==> src/rtl/hilo_mult_ctrl.sv <==
// HI/LO sequencer around an external unsigned multiplier: MULT/MULTU/MTHI/MTLO,
// sign correction for signed products, and MFHI/MFLO stalling while a product is pending.
module hilo_mult_ctrl #(
  parameter int W           = 32,
  parameter int MUL_LATENCY = 1
) (
  input  logic           clk,
  input  logic           reset,
  input  logic           op_valid,
  input  logic [2:0]     op_code,
  input  logic [W-1:0]   rs_val,
  input  logic [W-1:0]   rt_val,
  output logic           op_ready,
  output logic           busy,
  output logic           done,
  input  logic           mf_req,
  output logic           mf_stall,
  output logic           mul_rst,
  output logic [W-1:0]   mul_a,
  output logic [W-1:0]   mul_b,
  input  logic [2*W-1:0] mul_z,
  output logic [W-1:0]   hi,
  output logic [W-1:0]   lo
);

  typedef enum logic [1:0] {
    S_IDLE,
    S_WAIT,
    S_WB
  } state_t;

  localparam logic [2:0] OP_MULTU = 3'b000;
  localparam logic [2:0] OP_MULT  = 3'b001;
  localparam logic [2:0] OP_MTHI  = 3'b010;
  localparam logic [2:0] OP_MTLO  = 3'b011;
  localparam logic [3:0] LAT      = 4'(MUL_LATENCY);

  state_t         state;
  logic [3:0]     cnt;
  logic           neg;
  logic [2*W-1:0] prod;

  // Magnitude of a two's-complement value; the most negative value maps onto itself,
  // which read unsigned is exactly its magnitude.
  function automatic logic [W-1:0] magnitude(input logic [W-1:0] v);
    return v[W-1] ? (~v + W'(1)) : v;
  endfunction

  assign prod     = neg ? (~mul_z + (2*W)'(1)) : mul_z;
  assign op_ready = (state == S_IDLE) & reset;
  assign busy     = (state != S_IDLE);
  assign mf_stall = mf_req & busy;
  assign mul_rst  = ~reset;

  always_ff @(posedge clk) begin
    if (!reset) begin
      state <= S_IDLE;
      cnt   <= '0;
      neg   <= 1'b0;
      mul_a <= '0;
      mul_b <= '0;
      hi    <= '0;
      lo    <= '0;
      done  <= 1'b0;
    end else begin
      done <= 1'b0;
      unique case (state)
        S_IDLE: begin
          if (op_valid && op_ready) begin
            unique case (op_code)
              OP_MULTU: begin
                mul_a <= rs_val;
                mul_b <= rt_val;
                neg   <= 1'b0;
                cnt   <= LAT;
                state <= S_WAIT;
              end
              OP_MULT: begin
                mul_a <= magnitude(rs_val);
                mul_b <= magnitude(rt_val);
                neg   <= rs_val[W-1] ^ rt_val[W-1];
                cnt   <= LAT;
                state <= S_WAIT;
              end
              OP_MTHI: hi <= rs_val;
              OP_MTLO: lo <= rs_val;
              default: ;
            endcase
          end
        end
        S_WAIT: begin
          cnt <= cnt - 4'd1;
          if (cnt == 4'd1) state <= S_WB;
        end
        S_WB: begin
          hi    <= prod[2*W-1:W];
          lo    <= prod[W-1:0];
          done  <= 1'b1;
          state <= S_IDLE;
        end
        default: state <= S_IDLE;
      endcase
    end
  end

endmodule

==> config.mk <==
export PLATFORM = asap7
export DESIGN_NAME = hilo_mult_ctrl
export DESIGN_NICKNAME = d
export VERILOG_FILES = /design/src/rtl/hilo_mult_ctrl.sv
export SDC_FILE = /design/constraint.sdc
export NUM_CORES = 1
export LEC_CHECK = 0
export BUFFER_PORTS_ARGS = -buffer_cell BUFx3_ASAP7_75t_R
export CORE_MARGIN = 0.5
export CORE_UTILIZATION = 30
export CORNER = TC
export CTS_BUF_LIST = BUFx4_ASAP7_75t_R BUFx8_ASAP7_75t_R BUFx16f_ASAP7_75t_R
export CTS_CLUSTER_SIZE = 30
export DETAILED_ROUTE_END_ITERATION = 6
export SYNTH_ARGS = -nofsm -noshare
export SYNTH_HDL_FRONTEND = slang
export SYNTH_SLANG_ARGS = --single-unit
==> constraint.sdc <==
# times in ps, capacitances in fF
create_clock -name clk -period 720 [get_ports clk]
set_clock_uncertainty 10 [all_clocks]
set_input_delay 144 -clock clk [delete_from_list [all_inputs] [get_ports clk]]
set_output_delay 144 -clock clk [all_outputs]
set_load 2 [all_outputs]
* Word-level counts from Yosys, hierarchy flattened
Index checks and enable logic that the tools add are counted.
Storage, ports and cells: bits in registers 136, bits of input ports 135, output and inout bits 133, word-level logic and storage cells 63
Operators by class: $add $sub $neg 4, equality and inequality tests 11, mux-type cells 20, bitwise operators 7, reductions and logical operators 13
Operator list (number):
- case mux 32 bit (2 select lines) | 4
- two-way mux 32 bit | 6
- adder 32 x 1 -> 32 bit, second input constant | 2
- adder 64 x 1 -> 64 bit, second input constant | 1
- two-way mux 64 bit | 1
- inverter 32 bit | 2
- inverter 64 bit | 1
- AND reduction 3 bit | 5
- two-way mux 4 bit | 2
- case mux 4 bit (2 select lines) | 1
- nonzero test 2 bit | 4
- equality test 3 x 2 -> 1 bit, second input constant | 2
- two-way mux 2 bit | 3
- inequality test 2 x 1 -> 1 bit, second input constant | 3
- equality test 4 x 1 -> 1 bit, second input constant | 1
- inequality test 2 bit, second input constant | 2
- case mux 2 bit (2 select lines) | 1
- subtractor 4 x 1 -> 4 bit, second input constant | 1
- equality test 3 x 1 -> 1 bit, second input constant | 1
- zero test 3 bit | 1
- bitwise AND 1 bit | 2
- equality test 2 x 1 -> 1 bit, second input constant | 1
- equality test 2 bit, second input constant | 1
- zero test 2 bit | 1
- 6 further kinds | 6

* Depth between registers and ports, before layout
Gate-level depths: netlist (run 1).
word-level depth 5, mapped depth 8, mapped depth without buffers 6

* Worst setup path after synthesis (run 1)
No wires, ideal clock.
kind input to register, start in mul_z[3], end reg hi[13], library setup time 20.1 ps, arrival 391.2 ps, required time 689.9 ps, setup slack 298.6 ps, stages on the path 8, buffers on the path 2, cell sequence OR4x1 > BUFx3 > OR3x1 > BUFx3 > OR3x1 > OA21x2 > XOR2x2 > OA211x2
On the way: longest elaborated chain between the ends 4
RTL lines:
- start, declared | RTL line 21 | input logic [2*W-1:0] mul_z,
- inverter 64 bit | RTL line 49 | assign prod = neg ? (~mul_z + (2*W)'(1)) : mul_z;
- adder 64 x 1 -> 64 bit | RTL line 49
- two-way mux 64 bit | RTL line 49
- case mux 32 bit (2 select lines) | RTL line 67 | unique case (state)
- end signal, assigned | RTL line 85 | OP_MTHI: hi <= rs_val;
- end signal, assigned | RTL line 96 | hi <= prod[2*W-1:W];
- end, declared | RTL line 22 | output logic [W-1:0] hi,
Every way passes these cells. A chain may end at the register's enable or synchronous reset.

* Worst setup path in the final report (run 1)
start in reset, end out mul_rst
On the way: longest elaborated chain between the ends 1
RTL lines:
- start, declared | RTL line 8 | input logic reset,
- inverter 1 bit | RTL line 53 | assign mul_rst = ~reset;
- end, declared | RTL line 18 | output logic mul_rst,
Every way passes these cells.

==> impl_metrics.csv, run 1 <==
group,metric,value,unit
run_status,outcome,"complete, no violations",
sta,setup-violations-final,0,
global_routing,overflow,0,
sta,post-route-period-util,66.99,%
critical_path,critPathRequiredTime,566,ps
yosys,yosys_warnings,1,
yosys,ys.flop_type,"DFFHQNx1",
hold_path,min_to,"lo[18]$_SDFFE_PN0P_",
final_layout,multi_input_area,89.43,um^2
critical_path,cp_max_fo,62,
hold_path,worstHoldPathType,"register to register",
sta,period_minus_slack,482.3,ps
sta,worstMarginPinSlew,209.4,ps
routing,vias_per_cell,7.638,
clock_network,cts.reportedPaths.clkPinSlew,15,ps
critical_path,rr_startpoint,"state[0]$_SDFFE_PN0P_",
final_layout,antenna_cells,0,
critical_path,cp-end-kind,"output port",
final_layout,final_common_cell,"BUFx3",
pwr,p_sw_share,27.58,%
routing,firstDrtPassIters,4,
sta,slew_headroom,34.56,%
routing,drt_iter0_markers,244,
hold_path,min_path_cells,2,
critical_path,ff2ff_path_depth,6,
final_layout,fillCellCount,2337,
routing,wl_per_cell,2.765,um
final_layout,regArea,39.66,um^2
floorplan,coreArea,468.9,um^2
yosys,yosysTopAreaCell,"DFFHQNx1",
routing,vias,12060,
clock_network,cts-htree-levels,4,
yosys,synth_async_sr_flop_share,0,%
critical_path,reg2reg_to,"hi[30]$_SDFFE_PN0P_",
pwr,ir_worst_vdd,0.002453,V
routing,routed_wirelength,4366,um
run,cap_violations,0,
placement,portBuffers,267,
floorplan,die-area,517.8,um^2
placement,gp_congestion,0.5664,
floorplan,die_x,22.76,um
pwr,power.total,0.6507,mW
sta,hold_violations,0,
routing,ant_nets,0,
yosys,synthTopCellsByArea,"DFFHQNx1 28%, OA21x2 9.3%, XNOR2x2 6.1%, XOR2x2 5.3%, OA211x2 5.2%",
yosys,synth_top_area_share,27.93,%
clock_network,clockBufferDepth,2,
global_routing,grt_max_degree,89,
final_layout,areaGrowthSynthToFinish,21.93,%
global_routing,grt_pass1_wl,6279,um
final_layout,final_cell_mix,"275 x BUFx3, 156 x INVx1, 136 x DFFHQNx1, 129 x OA21x2, 81 x AO21x1",
critical_path,cp-start-kind,"input port",
sta,rsz0062_at_grt,"false",
yosys,syn_area,142.0,um^2
floorplan,row_count,80,
global_routing,grt_usage,10.02,%
pwr,seq_power_share,36.9,%
hold_path,min-delay-start,"lo[18]$_SDFFE_PN0P_",
pwr,p_per_area,3758,nW/um^2
clock_network,clock-root-buffer,"BUFx8",
pwr,internal_power,0.4711,mW
yosys,synth_seq_cells,136,
sta,slew_viol_final,0,
critical_path,r2r_slack,263,ps
clock_network,cts_hold_buf,0,
clock_network,cts_sinks,136,
pwr,p_leak,176.3,nW
floorplan,io_pins,268,
pwr,power_frac_comb,17.3,%
floorplan,start_util,30.28,%
final_layout,nNetsFinal,1541,
pwr,clkPwrFrac,45.8,%
sta,tns,0,ps
yosys,synth-seq-area-share,27.93,%
clock_network,cts_resized,0,
clock_network,clock_latency,86,ps
final_layout,drive_gt1_share,47.99,%
floorplan,die-height,22.76,um
critical_path,timing_worst_setup_path_type,"input port to output port",
yosys,ys_types,32,
clock_network,cts_tree,"done",
placement,hpwlAfterDp,3375,um
critical_path,worstPathArrival,328,ps
routing,drc_errors,0,
global_routing,grt_pass1_vias,10560,
clock_network,cts_setup_buffers,0,
yosys,syn_nets,1323,
yosys,synthCells,1188,
sta,max_clock_freq,2.073,GHz
clock_network,cts_buffers,17,
pwr,switchingPower,0.1795,mW
yosys,avgSynthCellArea,0.1195,um^2
[registers in the layout, indices dropped and copies added, names as in the netlist]
register and cells:
cnt 4, done 1, hi 32, lo 32
mul_a 32, mul_b 32, neg 1, state 2
[per-layer routing]
metal	track usage, %	routed length (um)	part of all wire (%)	vias to the layer above
M7	0	0	0	-
M6	0	0	0	0
M5	2.372	130	3.0	0
M4	3.151	444	10	143
M3	19.80	2048	47	793
M2	23.54	1742	40	6552
M1	-	-	-	4573
[power groups by stage]
stage / Clock, mW / Combinational (mW) / Sequential, mW
after global placement: 0 / 0.112 / 0.246
after detailed placement: 0 / 0.113 / 0.246
final: 0.298 / 0.113 / 0.240
after CTS: 0.302 / 0.113 / 0.240
after global routing: 0.309 / 0.118 / 0.240
after floorplan: 0 / 0.0656 / 0.245
[kinds of logic (layout without fill, tap and decap cells)]
kind of cell           Yosys count  after routing  share of synthesized area [%]
AO/OA/AOI/OAI                  343            343                          27.14
AND/OR/NAND/NOR                369            369                          24.19
buffers and inverters          237            468                          9.087
flip-flops                     136            136                          27.93
XOR/XNOR                       103            103                          11.65
[stage by stage]
stage               util, %  area [um^2]  hold slack (ps)  worst slack, ps  instances
finish                36.92        173.1            57.91            237.7       1579
global route          36.92        173.1            58.13            219.9       1579
CTS                   36.92        173.1            55.47            240.5       1579
detailed placement    35.26        165.3            54.27            221.4       1547
global placement      35.22        165.1            56.19            193.8       1546
floorplan                 -        142.0            46.38            298.7       1188
[cell usage after synthesis (all sizes together), types with 5 or more instances]
cell type and count:
OA211 63, OAI21 12, INV 157, AO21 81, OR4 63, OR3 75, AOI221 13, AND2 32
NAND2 68, BUF 80, AO32 10, OR5 20, DFFHQN 136, AND3 44, NOR2 23, OA31 12
OR2 31, OA21 129, XOR2 47, AOI21 15, XNOR2 56, AND4 5
[critical path: stages]
cell and delay (ps):
BUFx3 62, INVx1 21, BUFx3 40, BUFx3 34
[worst max-delay path by stage]
stage / slack [ps] / end / cells after the start / from
floorplan: 299 / hi[13]$_SDFFE_PN0P_ / 8 / mul_z[3]
global placement: 194 / hi[28]$_SDFFE_PN0P_ / 7 / reset
detailed placement: 221 / hi[28]$_SDFFE_PN0P_ / 8 / reset
CTS: 241 / mul_rst / 4 / reset
global route: 220 / mul_rst / 4 / reset
finish: 238 / mul_rst / 4 / reset
[area by class of cell]
class                      instances  area share, %
multi-input combinational        815          51.65
sequential                       136          22.91
timing repair buffer             279          14.27
inverter                         157          3.975
clock buffer                      18          3.251
tap                              160          2.695
clock inverter                    14          1.255
Power figures use the tool's default switching activity.
==> inputs of run 2 (changes only) <==
--- a/config.mk
+++ b/config.mk
@@ -5,6 +5,7 @@
 export SDC_FILE = /design/constraint.sdc
 export NUM_CORES = 1
 export LEC_CHECK = 0
+export ABC_AREA = 1
 export BUFFER_PORTS_ARGS = -buffer_cell BUFx3_ASAP7_75t_R
 export CORE_MARGIN = 0.5
 export CORE_UTILIZATION = 30
==> constraint.sdc (replaced) <==
# times in ps, capacitances in fF
create_clock -name clk -period 420 [get_ports clk]
set_clock_uncertainty 10 [all_clocks]
set_input_delay 84 -clock clk [delete_from_list [all_inputs] [get_ports clk]]
set_output_delay 84 -clock clk [all_outputs]
set_load 2 [all_outputs]
==> run 2 against run 1 <==
Net effect:
- design area increased by 13%
- area after synthesis increased by 16%
- setup slack got worse by 160 ps
- clock-buffer cell count increased by 5
- clock power increased by 78%
- largest cell class unchanged
==> impl_metrics.csv, run 2 <==
group,metric,value,unit
floorplan,coreArea,541.7,um^2
hold_path,worstHoldPathType,"input port to register",
yosys,ys.flop_type,"DFFHQNx1",
yosys,synthCells,1489,
global_routing,grt_usage,10.01,%
critical_path,slowest_stage,"DFFHQNx1",
clock_network,cts_setup_buffers,0,
yosys,yosys_warnings,1,
yosys,syn_nets,1624,
critical_path,crit_buf_inv,1,
clock_network,clock-root-buffer,"BUFx8",
routing,drt_iter0_markers,194,
routing,vias,13570,
run_status,outcome,"complete, no violations",
final_layout,areaGrowthSynthToFinish,19.26,%
floorplan,die-area,595.5,um^2
clock_network,cts-htree-levels,4,
routing,wl_per_cell,2.607,um
global_routing,grt_pass1_vias,12200,
placement,gp_congestion,0.5760,
yosys,yosys-top-cells-count,"231 x INVx1, 196 x NOR2x1, 178 x OA21x2, 157 x NAND2x1, 136 x DFFHQNx1",
critical_path,cp-end-kind,"register",
floorplan,io_pins,268,
yosys,syn_area,164.3,um^2
placement,hpwlAfterDp,4002,um
sta,slew_viol_final,0,
critical_path,cp_cell_sequence,"NAND2x2, NOR2x2, NAND2x2, OR3x2, BUFx10, AO21x1, AOI21x1",
global_routing,grt_pass1_wl,7136,um
placement,portBuffers,267,
final_layout,antenna_cells,0,
floorplan,start_util,30.33,%
clock_network,cts_buffers,17,
final_layout,fillCellCount,2754,
routing,vias_per_cell,7.117,
clock_network,clock_latency,81,ps
yosys,yosysTopAreaCell,"DFFHQNx1",
sta,setup-violations-final,0,
yosys,synth-seq-area-share,24.13,%
clock_network,clockBufferDepth,2,
final_layout,multi_input_area,108.3,um^2
clock_network,cts_sinks,136,
critical_path,cp_max_fo,75,
clock_network,cts.reportedPaths.clkPinSlew,14,ps
critical_path,cp-start-kind,"register",
routing,ant_nets,0,
clock_network,cts_hold_buf,0,
sta,rsz0062_at_grt,"false",
final_layout,finalInstanceArea,196.0,um^2
critical_path,critPathRequiredTime,475,ps
floorplan,die_x,24.40,um
sta,hold_violations,0,
routing,routed_wirelength,4972,um
placement,dp_cells,1875,
critical_path,critPathMaxStageDelay,73,ps
critical_path,cp_top_family,"simple AND/OR/NAND/NOR gates",
yosys,synth.most_common_cell,"INVx1",
placement,placedInstanceArea,188.6,um^2
final_layout,final_cell_mix,"280 x BUFx3, 229 x INVx1, 196 x NOR2x1, 178 x OA21x2, 157 x NAND2x1",
sta,tns,0,ps
final_layout,nNetsFinal,1857,
run,cap_violations,0,
global_routing,overflow,0,
yosys,synth_seq_cells,136,
final_layout,final_common_cell,"BUFx3",
sta,period_minus_slack,343.4,ps
sta,post-route-period-util,81.76,%
final_layout,regArea,39.67,um^2
yosys,synthTopCellsByArea,"DFFHQNx1 24%, OA21x2 11%, NOR2x1 10%, AOI21x1 8.4%, NAND2x1 8.4%",
routing,drc_errors,0,
pwr,p_leak,190.0,nW
pwr,power.total,1.225,mW
final_layout,fin_util,36.18,%
sta,worstMarginPinSlew,250.2,ps
yosys,synth_async_sr_flop_share,0,%
yosys,synth_top_area_share,24.13,%
critical_path,cpMostUsedCell,"NAND2x2",
critical_path,worstPathArrival,399,ps
yosys,avgSynthCellArea,0.1104,um^2
clock_network,cts_resized,0,
clock_network,cts_tree,"done",
sta,max_clock_freq,2.912,GHz
routing,firstDrtPassIters,4,
pwr,p_per_area,6249,nW/um^2
floorplan,row_count,86,
final_layout,stdcell_count,1907,
yosys,ys_types,34,
pwr,ir_worst_vdd,0.002191,V
final_layout,drive_gt1_share,35.50,%
sta,slew_headroom,21.81,%
global_routing,grt_max_degree,76,
critical_path,timing_worst_setup_path_type,"register to register",
floorplan,die-height,24.40,um
==> run 2: layout make-up <==
cell class              instances  area share [%]
flip-flops and latches        136           20.24
repair buffers                284           12.83
well taps                     172           2.559
multi-input cells            1046           55.27
inverters                     237           5.357
clock inverters                 9          0.3497
clock buffers                  23           3.393
==> run 2: kinds of logic after synthesis <==
group                  count (synthesis)  share of synthesized area, %
AO/OA/AOI/OAI                        498                         32.16
XOR/XNOR                              65                         6.362
flip-flops                           136                         24.13
AND/OR/NAND/NOR                      483                         27.40
buffers and inverters                307                         9.947
==> run 2: layer usage <==
metal | global-route usage, % | wire length, um | vias to the layer above
M1 | - | - | 5245
M2 | 22.96 | 1923 | 7291
M3 | 20.14 | 2376 | 867
M4 | 3.125 | 504 | 166
M5 | 2.404 | 168 | 4
M6 | 0 | 0 | 0
M7 | 0 | 0 | -
==> run 2: power breakdown <==
group	internal (mW)	switching, mW	total, mW
clock network	0.340	0.191	0.531
logic	0.122	0.150	0.272
registers	0.412	0.00839	0.421
==> run 2: final timing paths <==
check / start / end / slack [ps] / depth (start not counted)
setup / recovery: state[0]$_SDFFE_PN0P_ / mul_b[21]$_SDFFE_PN0P_ / 77 / 7
hold / removal: rt_val[25] / mul_b[25]$_SDFFE_PN0P_ / 17 / 3
setup reg to reg: state[0]$_SDFFE_PN0P_ / mul_b[21]$_SDFFE_PN0P_ / 77 / 7
hold reg to reg: lo[4]$_SDFFE_PN0P_ / lo[4]$_SDFFE_PN0P_ / 53 / 1
==> run 2: worst register-to-register path, stage by stage (launching register included) <==
cell,delay [ps]
DFFHQNx1,73
NAND2x2,26
NOR2x2,19
NAND2x2,12
OR3x2,42
BUFx10,35
AO21x1,99
AOI21x1,14
==> run 2: stage by stage <==
stage                     hold slack (ps)  worst slack [ps]
after global routing                14.11             78.52
after detailed placement            52.77             52.65
final                               16.55             76.59
after CTS                           13.72             93.41
after global placement              52.09             56.78
after floorplan                     49.02             104.5
==> inputs of run 3 (changes only) <==
==> constraint.sdc (replaced) <==
# times in ps, capacitances in fF
create_clock -name clk -period 335 [get_ports clk]
set_clock_uncertainty 10 [all_clocks]
set_input_delay 67 -clock clk [delete_from_list [all_inputs] [get_ports clk]]
set_output_delay 67 -clock clk [all_outputs]
set_load 2 [all_outputs]
==> run 3 against run 2 <==
Net effect:
- the flow now finishes with violations (setup timing)
- worst hold slack worse by 14 ps
- sequential share of layout area down 0.41 points
- die area unchanged
- largest power group unchanged
==> impl_metrics.csv, run 3 (same netlist as run 2, synthesis figures left out) <==
group,metric,value,unit
run_status,outcome,"complete, but fails checks",
run_status,failed_checks,"setup timing",
final_layout,antenna_cells,0,
critical_path,critPathRequiredTime,389,ps
routing,firstDrtPassIters,4,
sta,slew_headroom,42.25,%
final_layout,nNetsFinal,1893,
pwr,ir_worst_vdd,0.003765,V
floorplan,io_pins,268,
clock_network,cts_tree,"done",
global_routing,grt_max_degree,71,
floorplan,die_x,24.40,um
critical_path,critPathMaxStageDelay,65,ps
clock_network,cts.reportedPaths.clkPinSlew,14,ps
floorplan,die-area,595.5,um^2
final_layout,final_common_cell,"BUFx3",
sta,worstMarginPinSlew,184.8,ps
pwr,power.total,1.555,mW
floorplan,start_util,30.33,%
critical_path,worstPathArrival,391,ps
global_routing,grt_pass1_wl,7229,um
clock_network,clock-root-buffer,"BUFx8",
floorplan,die-height,24.40,um
sta,hold_slack,2.897,ps
global_routing,overflow,0,
hold_path,worstHoldPathType,"input port to register",
global_routing,grt_usage,10.12,%
critical_path,cp_max_fo,77,
routing,routed_wirelength,4991,um
routing,ant_nets,0,
critical_path,cp-end-kind,"register",
sta,slew_viol_final,0,
routing,drt_iter0_markers,175,
global_routing,grt_pass1_vias,12600,
critical_path,cp_top_family,"simple AND/OR/NAND/NOR gates",
critical_path,crit_buf_inv,1,
critical_path,cpMostUsedCell,"NAND2x2",
routing,vias_per_cell,7.074,
final_layout,areaGrowthSynthToFinish,21.75,%
routing,vias,13740,
placement,gp_congestion,0.5973,
hold_path,min_path_cells,3,
final_layout,stdcell_count,1942,
floorplan,row_count,86,
clock_network,clock_latency,80,ps
clock_network,cts_sinks,136,
placement,portBuffers,267,
placement,hpwlAfterDp,4084,um
critical_path,path_depth,7,
final_layout,regArea,39.67,um^2
sta,period_minus_slack,336.1,ps
placement,dp_cells,1902,
clock_network,cts_buffers,17,
final_layout,final_cell_mix,"294 x BUFx3, 229 x INVx1, 196 x NOR2x1, 178 x OA21x2, 157 x NAND2x1",
critical_path,cp-start-kind,"register",
final_layout,fillCellCount,2808,
critical_path,timing_worst_setup_path_type,"register to register",
clock_network,cts_resized,0,
sta,rsz0062_at_grt,"false",
routing,wl_per_cell,2.570,um
critical_path,cp_cell_sequence,"NAND2x2, NOR2x2, NAND2x2, OR3x2, BUFx24, AO21x1, AOI21x1",
pwr,p_leak,198.3,nW
final_layout,multi_input_area,108.3,um^2
final_layout,drive_gt1_share,36.78,%
placement,post-place-ws,7.624,ps
clock_network,cts-htree-levels,4,
floorplan,coreArea,541.7,um^2
run,cap_violations,0,
routing,drc_errors,0,
sta,hold_violations,0,
critical_path,ff2ff_path_depth,7,
sta,setup_slack,-1.126,ps
clock_network,cts_setup_buffers,0,
critical_path,slowest_stage,"DFFHQNx1",
pwr,p_per_area,7771,nW/um^2
clock_network,clockBufferDepth,2,
sta,post-route-period-util,100.3,%
sta,max_clock_freq,2.975,GHz
sta,setup-violations-final,1,
==> run 3: repair_timing <==
item / CTS / global route
hold buffers: 10 / 0
hold endpoints to repair: 10 / 0
setup endpoints to repair: 0 / 1
==> run 3: where the power goes <==
| part | total, mW | switching [mW] | leakage (nW) | internal, mW |
|---|---|---|---|---|
| clock | 0.677 | 0.241 | 11.4 | 0.436 |
| combinational | 0.350 | 0.190 | 157 | 0.160 |
| sequential | 0.528 | 0.0106 | 30.1 | 0.517 |
| total | 1.55 | 0.441 | 198 | 1.11 |
==> run 3: worst paths after layout <==
kind	start	end	slack, ps
worst max-delay path	state[0]$_SDFFE_PN0P_	mul_b[30]$_SDFFE_PN0P_	-1
worst min register to register	lo[3]$_SDFFE_PN0P_	lo[3]$_SDFFE_PN0P_	52
worst max register to register	state[0]$_SDFFE_PN0P_	mul_b[30]$_SDFFE_PN0P_	-1
worst min-delay path	rs_val[30]	mul_a[30]$_SDFFE_PN0P_	3
==> run 3: per-stage QoR <==
| step | instance area [um^2] | setup TNS [ps] | utilization [%] |
|---|---|---|---|
| after CTS | 200.1 | 0 | 36.95 |
| after global placement | 192.0 | 0 | 35.44 |
| final | 200.1 | -1.126 | 36.93 |
| after detailed placement | 192.0 | 0 | 35.44 |
| after floorplan | 164.3 | 0 | - |
| after global routing | 200.1 | 0 | 36.93 |
==> run 3: area by class of cell <==
type                            instances  area share, %
Multi-Input combinational cell       1046          54.14
Sequential cell                       136          19.83
Timing Repair Buffer                  320          14.56
Inverter                              237          5.247
Clock buffer                           23          3.396
Tap cell                              172          2.507
Clock inverter                          8         0.3134
==> run 3: tightest hold or removal path, cell delays in order <==
cell and delay (ps):
BUFx3 17, AOI21x1 13, AOI21x1 10
==> run 3: metal layers <==
layer / wire, um / share of wire, % / track usage (%) / vias to the layer above
M2: 1939 / 39 / 22.76 / 7432
M4: 499 / 10 / 3.316 / 157
M6: 0 / 0 / 0 / 0
M1: - / - / - / 5314
M3: 2375 / 48 / 20.57 / 835
M7: 0 / 0 / 0 / -
M5: 176 / 3.5 / 2.465 / 0
